$ cat config.mk
export PLATFORM = asap7
export DESIGN_NAME = axis_upsizer_8to32
export DESIGN_NICKNAME = d
export VERILOG_FILES = /design/src/rtl/axis_upsizer_8to32.sv
export SDC_FILE = /design/constraint.sdc
export NUM_CORES = 1
export LEC_CHECK = 0
export BUFFER_PORTS_ARGS = -buffer_cell BUFx2_ASAP7_75t_R
export CAP_MARGIN = 20
export CELL_PAD_IN_SITES_DETAIL_PLACEMENT = 0
export CELL_PAD_IN_SITES_GLOBAL_PLACEMENT = 1
export CORE_ASPECT_RATIO = 1.1
export CORE_MARGIN = 1
export CORE_UTILIZATION = 30
export CORNER = TC
export CTS_BUF_LIST = BUFx8_ASAP7_75t_R
export CTS_CLUSTER_SIZE = 16
export DETAILED_ROUTE_END_ITERATION = 8
export MAX_ROUTING_LAYER = M5
export PLACE_DENSITY = 0.63
export SYNTH_ARGS = -nofsm -noshare
export SYNTH_HDL_FRONTEND = slang
export SYNTH_SLANG_ARGS = --single-unit
$ cat constraint.sdc
# times in ps, capacitances in fF
create_clock -name aclk -period 320 [get_ports aclk]
set_clock_uncertainty 10 [all_clocks]
set_input_delay 64 -clock aclk [delete_from_list [all_inputs] [get_ports aclk]]
set_output_delay 64 -clock aclk [all_outputs]
set_load 3 [all_outputs]
$ cat src/rtl/axis_upsizer_8to32.sv
// Packs an 8-bit AXI-Stream into 32-bit words with a byte keep mask.
// A tlast byte flushes a partial word, and delivered packets are counted.
module axis_upsizer_8to32 #(
    parameter int BYTE_ORDER = 0,
    parameter int CNT_W      = 16
) (
    input  logic             aclk,
    input  logic             areset,
    input  logic [7:0]       s_axis_tdata,
    input  logic             s_axis_tvalid,
    input  logic             s_axis_tlast,
    output logic             s_axis_tready,
    output logic [31:0]      m_axis_tdata,
    output logic [3:0]       m_axis_tkeep,
    output logic             m_axis_tvalid,
    output logic             m_axis_tlast,
    input  logic             m_axis_tready,
    output logic [CNT_W-1:0] pkt_count
);

    typedef enum logic [1:0] {FILL0 = 2'd0, FILL1 = 2'd1, FILL2 = 2'd2, FILL3 = 2'd3} state_t;

    state_t             state_reg, state_next;
    logic [1:0]         idx;
    logic [23:0]        hold_reg;
    logic [31:0]        tdata_reg;
    logic [3:0]         tkeep_reg;
    logic               tvalid_reg;
    logic               tlast_reg;
    logic [CNT_W-1:0]   pkt_count_reg;

    logic               s_ready;
    logic               s_fire;
    logic               m_fire;
    logic               word_done;
    logic [7:0]         lane_data [4];
    logic [3:0]         lane_keep;
    logic [31:0]        word_next;
    logic [3:0]         keep_next;

    assign idx       = state_reg;
    assign s_ready   = ~areset & (~tvalid_reg | m_axis_tready);
    assign s_fire    = s_axis_tvalid & s_ready;
    assign m_fire    = tvalid_reg & m_axis_tready;
    assign word_done = s_fire & ((state_reg == FILL3) | s_axis_tlast);

    // Lanes below idx come from the holding register, lane idx is the live byte,
    // lanes above idx are zero.
    genvar gi;
    generate
        for (gi = 0; gi < 4; gi++) begin : g_lane
            localparam logic [1:0] LANE = 2'(gi);
            if (gi < 3) begin : g_held
                assign lane_data[gi] = (LANE < idx)  ? hold_reg[8*gi +: 8] :
                                       (LANE == idx) ? s_axis_tdata : 8'd0;
            end else begin : g_top
                assign lane_data[gi] = (LANE == idx) ? s_axis_tdata : 8'd0;
            end
            assign lane_keep[gi] = (LANE <= idx);

            if (BYTE_ORDER == 0) begin : g_fwd
                assign word_next[8*gi +: 8] = lane_data[gi];
                assign keep_next[gi]        = lane_keep[gi];
            end else begin : g_rev
                assign word_next[8*(3-gi) +: 8] = lane_data[gi];
                assign keep_next[3-gi]          = lane_keep[gi];
            end
        end
    endgenerate

    always_ff @(posedge aclk) begin
        if (areset) begin
            state_reg <= FILL0;
        end else begin
            state_reg <= state_next;
        end
    end

    always_comb begin
        state_next = state_reg;
        if (word_done) begin
            state_next = FILL0;
        end else if (s_fire) begin
            state_next = state_t'(idx + 2'd1);
        end
    end

    always_ff @(posedge aclk) begin
        if (areset) begin
            hold_reg <= 24'd0;
        end else if (s_fire && !word_done) begin
            for (int i = 0; i < 3; i++) begin
                if (idx == 2'(i)) begin
                    hold_reg[8*i +: 8] <= s_axis_tdata;
                end
            end
        end
    end

    // A completing byte may load while the previous word drains in the same cycle.
    always_ff @(posedge aclk) begin
        if (areset) begin
            tdata_reg  <= 32'd0;
            tkeep_reg  <= 4'd0;
            tvalid_reg <= 1'b0;
            tlast_reg  <= 1'b0;
        end else if (word_done) begin
            tdata_reg  <= word_next;
            tkeep_reg  <= keep_next;
            tvalid_reg <= 1'b1;
            tlast_reg  <= s_axis_tlast;
        end else if (m_fire) begin
            tvalid_reg <= 1'b0;
        end
    end

    always_ff @(posedge aclk) begin
        if (areset) begin
            pkt_count_reg <= '0;
        end else if (m_fire && tlast_reg) begin
            pkt_count_reg <= pkt_count_reg + 1'b1;
        end
    end

    assign s_axis_tready = s_ready;
    assign m_axis_tdata  = tdata_reg;
    assign m_axis_tkeep  = tkeep_reg;
    assign m_axis_tvalid = tvalid_reg;
    assign m_axis_tlast  = tlast_reg;
    assign pkt_count     = pkt_count_reg;

endmodule
==> metrics.csv, run 1 <==
stage,metric,value,unit
sta,"Period Utilization, post-route",91.0,%
sta,post-route setup slack,28.9,ps
critical_path,crit-path leading delay family,simple AND/OR/NAND/NOR gates,
drt,vias per inst,6.62,
logic_synthesis,yosys warns,1,
drt,average wire per standard cell,2.00,µm
run,Max Cap Viol,0,
hold_path,HP Class,in2reg,
die,CORE AREA,182,µm²
die,I/O pin count,68,
critical_path,crit path from,idx[1]$_SDFFE_PP0P_,
logic_synthesis,share of synthesized registers carrying an async set or reset,0,%
critical_path,critical path arrival,325,ps
cts,CTS tree,done,
placement,count of port buffers added during placement,67,
cells_and_area,final instance area,65.0,µm²
logic_synthesis,"FF+latch count, synth",80,
critical_path,Max stage delay on crit path,77,ps
cts,Worst-path clk slew,18,ps
sta,RSZ-0062 raised after global routing,false,
logic_synthesis,Netlist cell types,28,
cells_and_area,layout overhead on the synthesized area,16.7,%
logic_synthesis,"Seq/Total Area, Yosys",41.9,%
sta,Final Max Slew Viols,0,
cells_and_area,ratio of cells with drive above 1 in the final layout,38.3,%
drt,DRC violation total after the first TritonRoute iteration,105,
global_route,GRT overflow,0,
drt,Detailed Routing Iterations Pass 1,3,
global_route,largest net degree at the start of global routing,32,
sta,FMAX,3440,MHz
drt,final WL,1220,µm
drt,Vias,4044,
critical_path,crit path launch type,register,
power,Max VDD drop,2.76,mV
cts,CTS sink count,80,
cts,Inserted Clock Buffers,9,
cts,Post-CTS Setup Bufs,0,
global_route,vias in the first global route,3681,
drt,antenna-violating nets left,0,
cells_and_area,most frequent cells in the layout,"79 x DFFHQNx1, 77 x INVx1, 67 x BUFx2",
outcome,status,finished clean,
sta,setup TNS,0,ps
critical_path,worst-path maximum fanout,28,
cts,"Clk Latency, worst-skew pair",55,ps
critical_path,"Slowest-stage cell, CP",DFFHQNx2,
logic_synthesis,"Primary FF master, synth",DFFHQNx1,
critical_path,crit end category,register,
logic_synthesis,Synth top area share,41.9,%
sta,worst rel slew slack,70.4,%
die,Starting Density,30.6,%
power,LEAKAGE,60.5,nW
logic_synthesis,synth top area cells,"DFFHQNx1 42%, OA211x2 10%, INVx1 6.0%",
logic_synthesis,Yosys top cell by area,DFFHQNx1,
cts,H-tree depth,3,
critical_path,crit path cell chain,"NOR2x1, OR2x2, NAND2x1, BUFx3, AOI211x1",
logic_synthesis,Post-Syn Instances,437,
sta,fin crit period,291,ps
cts,Clock Path Buffers,2,
cells_and_area,"commonest non-fill, non-tap cell in the layout",DFFHQNx1,
placement,Post-DP Area,62.7,µm²
global_route,gr usage total,7.98,%
placement,GPL Wtd Cong,0.598,
die,chip width,15.0,µm
die,Die Height,16.3,µm
cts,clk root buf,BUFx8,
die,Die Footprint,244,µm²
cells_and_area,max FFs per register,32,
sta,final hold violations,0,
logic_synthesis,Syn Nets,450,
drt,drt drc,0,
power,power per cell area,9620,nW/µm²
cells_and_area,diode count,0,
critical_path,Critical Path RT,354,ps
cells_and_area,Nets,515,
logic_synthesis,syn avg cell area,0.127,µm²
critical_path,WS Path Type,reg2reg,
sta,final setup violation count,0,
placement,dpl ws,23.3,ps
global_route,first-pass GRT wire length,1900,µm
hold_path,min-delay src,s_axis_tdata[0],
sta,slew at the pin with the worst max-slew slack,94.8,ps
logic_synthesis,post-synthesis instance area,55.7,µm²
critical_path,reg-to-reg startpoint,idx[1]$_SDFFE_PP0P_,
critical_path,Worst Path Buf+Inv,1,
placement,hpwl dp,881,µm
die,FP Rows,52,
[layout make-up]
cell class / count / area (µm²)
sequential: 80 / 23.3
inverter: 79 / 3.48
clock inverter: 5 / 0.365
fill: 916 / 117
timing repair buffer: 84 / 6.43
clock buffer: 11 / 1.92
tap: 104 / 3.03
multi-input combinational: 248 / 26.4
[per-stage QoR]
step           total power [mW]  std cells  hold WS [ps]  util, %
2_1_floorplan             0.385        437          42.3        -
3_3_place_gp              0.404        595          43.9     34.5
3_5_place_dp              0.405        595          44.9     34.5
4_1_cts                   0.629        611          31.5     35.7
5_1_grt                   0.641        611          31.4     35.7
6_report                  0.626        611          32.5     35.7
[routing by layer]
metal / share of wire [%] / vias to the layer above / global-route usage (%) / wire length [µm]
M1: - / 1634 / - / -
M2: 43 / 2180 / 14.5 / 530
M3: 47 / 191 / 11.6 / 568
M4: 6.5 / 39 / 1.51 / 79
M5: 3.4 / 0 / 2.34 / 41
M6: 0 / 0 / - / 0
M7: 0 / - / - / 0
[cell usage after synthesis, drive strengths merged, types with 5 or more instances]
| cell | instances |
|---|---|
| AND2 | 15 |
| AND3 | 18 |
| AND5 | 5 |
| AO21 | 33 |
| AO32 | 8 |
| AOI21 | 5 |
| AOI211 | 16 |
| BUF | 30 |
| DFFHQN | 80 |
| INV | 79 |
| NAND2 | 14 |
| NOR2 | 18 |
| OA21 | 13 |
| OA211 | 50 |
| OAI21 | 11 |
| OR2 | 5 |
| OR3 | 19 |
| OR4 | 5 |
[power breakdown]
part | total [mW] | switching, mW | internal (mW)
Clock | 0.232 | 0.110 | 0.122
Sequential | 0.314 | 0.00590 | 0.309
Combinational | 0.0791 | 0.0446 | 0.0344
[final timing paths]
path                                        end  slack (ps)  cells past startpoint
setup / recovery  m_axis_tdata[16]$_SDFFE_PP0P_          29                      5
hold / removal    m_axis_tdata[24]$_SDFFE_PP0P_          32                      2
setup reg to reg  m_axis_tdata[16]$_SDFFE_PP0P_          29                      5
hold reg to reg    m_axis_tkeep[0]$_SDFFE_PP0P_          45                      1
[logic make-up (layout without fill, tap and decap cells)]
| kind of cell | Yosys count | in the layout | synth area share, % |
|---|---|---|---|
| compound gates | 138 | 138 | 28.9 |
| buf+inv | 109 | 179 | 10.7 |
| simple gates | 106 | 106 | 17.4 |
| flops | 80 | 80 | 41.9 |
| xor+xnor | 4 | 4 | 1.15 |
[what timing repair did]
| action | in CTS | in global routing |
|---|---|---|
| endpoints found under the setup margin | 0 | 12 |
| hold buffers | 0 | 0 |
| endpoints found under the hold margin | 0 | 0 |
| resized for setup | 0 | 1 |
Power figures use the tool's default switching activity.
==> run 2, diff against run 1 <==
==> constraint.sdc (replaced) <==
# times in ps, capacitances in fF
create_clock -name aclk -period 351 [get_ports aclk]
set_clock_uncertainty 10 [all_clocks]
set_input_delay 70.2 -clock aclk [delete_from_list [all_inputs] [get_ports aclk]]
set_output_delay 70.2 -clock aclk [all_outputs]
set_load 3 [all_outputs]
==> run 2 against run 1 <==
Compared with the run above:
- clock-buffer cell count down 1
- sequential share of layout area rose by 0.37 points
- die area did not move
- global-route usage is 0.17 points higher
- setup slack better by 12 ps
- final cell count fell by 0.98%
- wire length unchanged
- non-clock buffer count down 5
- final area down 1.1%
- core utilization decreased by 0.38 points
- critical path type unchanged
- critical endpoint is now m_axis_tdata[5]$_SDFFE_PP0P_
- largest cell class unchanged
- largest power group unchanged
- highest routed layer unchanged
==> metrics.csv, run 2 (synthesis results as in run 1) <==
stage,metric,value,unit,change
sta,fin crit period,310,ps,was 291 ps
critical_path,crit path from,idx[1]$_SDFFE_PP0P_,,unchanged
drt,Vias,3978,,was 4044
critical_path,critical path arrival,344,ps,was 325 ps
outcome,status,finished clean,,unchanged
cts,H-tree depth,3,,unchanged
critical_path,crit end category,register,,unchanged
cts,CTS tree,done,,unchanged
sta,RSZ-0062 raised after global routing,false,,unchanged
run,Max Cap Viol,0,,unchanged
critical_path,WS Path Type,reg2reg,,unchanged
sta,final setup violation count,0,,unchanged
cells_and_area,Nets,510,,was 515
global_route,GR Util M2,14.9,%,was 14.5%
cts,hold buffers post-CTS,0,,unchanged
power,P_sw,0.140,mW,was 0.161 mW
sta,setup TNS,0,ps,unchanged
cells_and_area,max FFs per register,32,,unchanged
global_route,largest net degree at the start of global routing,32,,unchanged
global_route,GRT overflow,0,,unchanged
power,power per cell area,8600,nW/µm²,was 9620 nW/µm²
die,FP Rows,52,,unchanged
critical_path,worst-path maximum fanout,28,,unchanged
die,CORE AREA,182,µm²,unchanged
sta,Final Max Slew Viols,0,,unchanged
cells_and_area,fillers,919,,was 916
global_route,gr usage total,8.14,%,was 7.98%
drt,antenna-violating nets left,0,,unchanged
global_route,vias in the first global route,3763,,was 3681
cts,cts repair resizes,0,,unchanged
hold_path,HP Class,in2reg,,unchanged
power,cell-internal power,0.413,mW,was 0.465 mW
placement,cell count after placement,590,,was 595
die,Die Footprint,244,µm²,unchanged
cells_and_area,diode count,0,,unchanged
cells_and_area,non-filler cells in the finished layout,605,,was 611
cts,CTS sink count,80,,unchanged
drt,vias per inst,6.58,,was 6.62
sta,"Period Utilization, post-route",88.4,%,was 91.0%
drt,drt drc,0,,unchanged
critical_path,R2R depth,5,,unchanged
cells_and_area,most frequent cells in the layout,"80 x DFFHQNx1, 78 x INVx1, 67 x BUFx2",,"was 79 x DFFHQNx1, 77 x INVx1, 67 x BUFx2"
die,I/O pin count,68,,unchanged
cells_and_area,ratio of cells with drive above 1 in the final layout,37.1,%,was 38.3%
placement,count of port buffers added during placement,67,,unchanged
cts,Inserted Clock Buffers,9,,unchanged
sta,final hold violations,0,,unchanged
critical_path,reg-to-reg endpoint,m_axis_tdata[5]$_SDFFE_PP0P_,,was m_axis_tdata[16]$_SDFFE_PP0P_
sta,WHS,40.2,ps,was 32.5 ps
drt,average wire per standard cell,2.02,µm,was 2.00 µm
critical_path,Critical Path End,m_axis_tdata[5]$_SDFFE_PP0P_,,was m_axis_tdata[16]$_SDFFE_PP0P_
cts,Clock Path Buffers,2,,unchanged
cells_and_area,"Core Util, Final",35.3,%,was 35.7%
sta,FMAX,3220,MHz,was 3440 MHz
placement,hpwl dp,873,µm,was 881 µm
power,Flop pwr share,51.9,%,was 50.3%
cells_and_area,"commonest non-fill, non-tap cell in the layout",DFFHQNx1,,unchanged
drt,Detailed Routing Iterations Pass 1,4,,was 3
power,Final Power,0.553,mW,was 0.626 mW
sta,worst rel slew slack,53.4,%,was 70.4%
sta,slew at the pin with the worst max-slew slack,149,ps,was 94.8 ps
die,Starting Density,30.6,%,unchanged
power,Max VDD drop,2.21,mV,was 2.76 mV
cts,"Clk Latency, worst-skew pair",54,ps,was 55 ps
die,Die Height,16.3,µm,unchanged
global_route,GRT M3 Usage,11.5,%,was 11.6%
drt,final WL,1220,µm,unchanged
cts,clk root buf,BUFx8,,unchanged
placement,GPL Wtd Cong,0.605,,was 0.598
drt,DRC violation total after the first TritonRoute iteration,98,,was 105
cts,Post-CTS Setup Bufs,0,,unchanged
power,LEAKAGE,59.0,nW,was 60.5 nW
critical_path,reg-to-reg startpoint,idx[1]$_SDFFE_PP0P_,,unchanged
global_route,grt M4 use,1.56,%,was 1.51%
die,chip width,15.0,µm,unchanged
cts,Worst-path clk slew,16,ps,was 18 ps
power,Clock power frac,35.1,%,was 37.1%
global_route,first-pass GRT wire length,1920,µm,was 1900 µm
power,Comb power frac,13.0,%,was 12.6%
power,sw frac,25.3,%,was 25.7%
global_route,Top Usage Layer GRT,M2,,unchanged
cells_and_area,layout overhead on the synthesized area,15.4,%,was 16.7%
critical_path,crit path launch type,register,,unchanged
critical_path,Critical Path RT,385,ps,was 354 ps
critical_path,reg2reg setup slack,41,ps,was 29 ps
## run 2: changes by cell type in the layout (fill, tap and decap cells not counted)
| cell | previous run | this run |
|---|---|---|
| DFFHQNx1 | 79 | 80 |
| INVx1 | 77 | 78 |
| INVx4 | 2 | 0 |
| BUFx3 | 16 | 11 |
| INVx2 | 4 | 5 |
| DFFHQNx2 | 1 | 0 |
| BUFx8 | 11 | 10 |
## run 2: final cells by class
| cell class | instances | area (µm²) | area share [%] |
|---|---|---|---|
| well taps | 104 | 3.03 | 4.72 |
| clock inverters | 5 | 0.292 | 0.453 |
| clock buffers | 10 | 1.75 | 2.72 |
| repair buffers | 79 | 5.99 | 9.32 |
| inverters | 79 | 3.48 | 5.42 |
| multi-input cells | 248 | 26.4 | 41.1 |
| flip-flops and latches | 80 | 23.3 | 36.3 |
## run 2: through the flow
stage               setup slack [ps]  instance area (µm²)
floorplan                       77.3                 55.7
global placement                48.0                 62.3
detailed placement              46.7                 62.3
CTS                             43.8                 64.3
global route                    23.1                 64.3
finish                          40.7                 64.3
## run 2: worst min-delay path by stage
stage	start	to	slack [ps]	cells past startpoint
finish	s_axis_tdata[0]	m_axis_tdata[24]$_SDFFE_PP0P_	40	2
global route	s_axis_tdata[0]	m_axis_tdata[24]$_SDFFE_PP0P_	37	2
CTS	s_axis_tdata[0]	m_axis_tdata[24]$_SDFFE_PP0P_	37	2
detailed placement	m_axis_tkeep[0]$_SDFFE_PP0P_	m_axis_tkeep[0]$_SDFFE_PP0P_	45	1
global placement	m_axis_tkeep[0]$_SDFFE_PP0P_	m_axis_tkeep[0]$_SDFFE_PP0P_	44	1
floorplan	m_axis_tkeep[0]$_SDFFE_PP0P_	m_axis_tkeep[0]$_SDFFE_PP0P_	42	1
## run 2: routing by layer
metal	up-vias	routed length [µm]
M2	2121	540
M6	0	0
M3	196	551
M1	1623	-
M4	38	80
M7	-	0
M5	0	48
## run 2: worst max-delay path, stage by stage, from the launching register on
cell	delay [ps]
DFFHQNx1	87
NOR2x1	29
OR2x2	60
NAND2x1	28
BUFx3	43
AOI211x1	32
## run 2: power by group through the flow
stage / logic, mW / registers [mW] / clock network [mW]
final: 0.0720 / 0.287 / 0.194
after global routing: 0.0764 / 0.287 / 0.205
after CTS: 0.0729 / 0.287 / 0.198
after detailed placement: 0.0727 / 0.296 / 0
after global placement: 0.0725 / 0.296 / 0
after floorplan: 0.0565 / 0.295 / 0
==> run 3, diff against run 2 <==
--- a/config.mk
+++ b/config.mk
@@ -16,7 +16,6 @@
 export CTS_BUF_LIST = BUFx8_ASAP7_75t_R
 export CTS_CLUSTER_SIZE = 16
 export DETAILED_ROUTE_END_ITERATION = 8
-export MAX_ROUTING_LAYER = M5
 export PLACE_DENSITY = 0.63
 export SYNTH_ARGS = -nofsm -noshare
 export SYNTH_HDL_FRONTEND = slang
==> run 3 against run 2 <==
Compared with the run above:
- combinational power hardly changed
- flip-flop and latch count stayed put
- sequential share of layout area unchanged
- largest power group unchanged
- register-to-register slack barely moved
- critical path type unchanged
- largest cell class unchanged
==> metrics.csv, run 3 (synthesis results as in run 1) <==
stage,metric,value,unit,change
drt,final WL,1230,µm,was 1220 µm
sta,worst rel slew slack,53.5,%,was 53.4%
sta,Final Max Slew Viols,0,,unchanged
die,I/O pin count,68,,unchanged
drt,Vias,4079,,was 3978
critical_path,worst-path maximum fanout,28,,unchanged
drt,average wire per standard cell,2.03,µm,was 2.02 µm
cells_and_area,ratio of cells with drive above 1 in the final layout,37.3,%,was 37.1%
placement,hpwl dp,872,µm,was 873 µm
die,Die Footprint,244,µm²,unchanged
drt,Detailed Routing Iterations Pass 1,3,,was 4
critical_path,crit end category,register,,unchanged
placement,GPL Wtd Cong,0.557,,was 0.605
sta,final hold violations,0,,unchanged
critical_path,WS Path Type,reg2reg,,unchanged
die,CORE AREA,182,µm²,unchanged
global_route,Top Usage Layer GRT,M2,,unchanged
sta,setup TNS,0,ps,unchanged
power,Final Power,0.552,mW,was 0.553 mW
cts,Inserted Clock Buffers,9,,unchanged
power,Max VDD drop,2.30,mV,was 2.21 mV
outcome,status,finished clean,,unchanged
global_route,vias in the first global route,3761,,was 3763
drt,vias per inst,6.73,,was 6.58
cts,"Clk Latency, worst-skew pair",54,ps,about the same
sta,fin crit period,312,ps,was 310 ps
cells_and_area,max FFs per register,32,,unchanged
cells_and_area,"commonest non-fill, non-tap cell in the layout",DFFHQNx1,,unchanged
critical_path,crit-path leading delay family,simple AND/OR/NAND/NOR gates,,unchanged
run,Max Cap Viol,0,,unchanged
cells_and_area,non-filler cells in the finished layout,606,,was 605
cells_and_area,Nets,510,,unchanged
drt,antenna-violating nets left,0,,unchanged
critical_path,crit path launch type,register,,unchanged
global_route,GRT M3 Usage,11.7,%,was 11.5%
sta,"Period Utilization, post-route",88.8,%,was 88.4%
cts,CTS tree,done,,unchanged
cts,CTS sink count,80,,unchanged
die,Die Height,16.3,µm,unchanged
cts,Worst-path clk slew,17,ps,was 16 ps
cts,hold buffers post-CTS,0,,unchanged
sta,WHS,40.2,ps,about the same
global_route,GR Util M2,14.7,%,was 14.9%
cells_and_area,final instance area,64.3,µm²,unchanged
global_route,first-pass GRT wire length,1930,µm,was 1920 µm
cts,cts repair resizes,0,,unchanged
global_route,GRT overflow,0,,unchanged
critical_path,Critical Path RT,386,ps,was 385 ps
die,chip width,15.0,µm,unchanged
sta,RSZ-0062 raised after global routing,false,,unchanged
critical_path,Max stage delay on crit path,88,ps,was 87 ps
power,power per cell area,8590,nW/µm²,was 8600 nW/µm²
drt,M4 WL,97,µm,was 80 µm
global_route,grt M4 use,1.90,%,was 1.56%
drt,M3 wire len,563,µm,was 551 µm
die,FP Rows,52,,unchanged
placement,count of port buffers added during placement,67,,unchanged
drt,drt drc,0,,unchanged
critical_path,"Slowest-stage cell, CP",DFFHQNx1,,unchanged
cts,clk root buf,BUFx8,,unchanged
placement,Post-DP Area,62.3,µm²,unchanged
global_route,largest net degree at the start of global routing,32,,unchanged
sta,slew at the pin with the worst max-slew slack,149,ps,about the same
cells_and_area,layout overhead on the synthesized area,15.4,%,unchanged
drt,DRC violation total after the first TritonRoute iteration,130,,was 98
critical_path,critical path arrival,346,ps,was 344 ps
sta,final setup violation count,0,,unchanged
critical_path,crit path cell chain,"NOR2x1, OR2x2, NAND2x1, BUFx3, AOI211x1",,unchanged
hold_path,HP Class,in2reg,,unchanged
drt,M2 WL,528,µm,was 540 µm
critical_path,Worst Path Buf+Inv,1,,unchanged
die,Starting Density,30.6,%,unchanged
cells_and_area,most frequent cells in the layout,"80 x DFFHQNx1, 78 x INVx1, 67 x BUFx2",,unchanged
placement,cell count after placement,590,,unchanged
power,LEAKAGE,59.0,nW,about the same
cts,H-tree depth,3,,unchanged
cts,Post-CTS Setup Bufs,0,,unchanged
cells_and_area,diode count,0,,unchanged
sta,FMAX,3210,MHz,was 3220 MHz
cts,Clock Path Buffers,2,,unchanged
global_route,gr usage total,6.23,%,was 8.14%
-- run 3: worst paths after layout --
kind | from | endpoint | slack (ps) | cells past startpoint
min | s_axis_tdata[0] | m_axis_tdata[24]$_SDFFE_PP0P_ | 40 | 2
max reg2reg | idx[1]$_SDFFE_PP0P_ | m_axis_tdata[5]$_SDFFE_PP0P_ | 39 | 5
min reg2reg | m_axis_tkeep[0]$_SDFFE_PP0P_ | m_axis_tkeep[0]$_SDFFE_PP0P_ | 45 | 1
max | idx[1]$_SDFFE_PP0P_ | m_axis_tdata[5]$_SDFFE_PP0P_ | 39 | 5
-- run 3: routing by layer --
layer | vias up | part of all wire [%]
M1 | 1624 | -
M2 | 2207 | 43
M4 | 39 | 7.9
M5 | 0 | 3.3
M3 | 209 | 46
M6 | 0 | 0
M7 | - | 0
-- run 3: area by class of cell --
cell class,instances,area [µm²]
clock buffers,9,1.57
clock inverters,7,0.467
fillers,898,118
inverters,79,3.48
multi-input cells,248,26.4
flip-flops and latches,80,23.3
well taps,104,3.03
repair buffers,79,5.99
-- run 3: stage by stage --
step,utilization [%],setup WS (ps)
after CTS,35.3,43.2
final,35.3,39.3
after global placement,34.2,48.2
after floorplan,-,77.3
after global routing,35.3,22.2
after detailed placement,34.2,46.8
-- run 3: where the power goes --
| group | total (mW) | internal [mW] | leakage (nW) | switching, mW |
|---|---|---|---|---|
| logic | 0.0721 | 0.0314 | 38.7 | 0.0406 |
| clock network | 0.194 | 0.0938 | 2.61 | 0.0998 |
| registers | 0.287 | 0.281 | 17.7 | 0.00537 |
| total | 0.552 | 0.407 | 59.0 | 0.146 |
-- run 3: worst register-to-register path: cells and delay by family (launching register included) --
| kind | cells | stage delay (ps) |
|---|---|---|
| and+or+nand+nor | 3 | 119 |
| DFF | 1 | 88 |
| AOI/OAI and AO/OA | 1 | 44 |
| buffers and inverters | 1 | 42 |
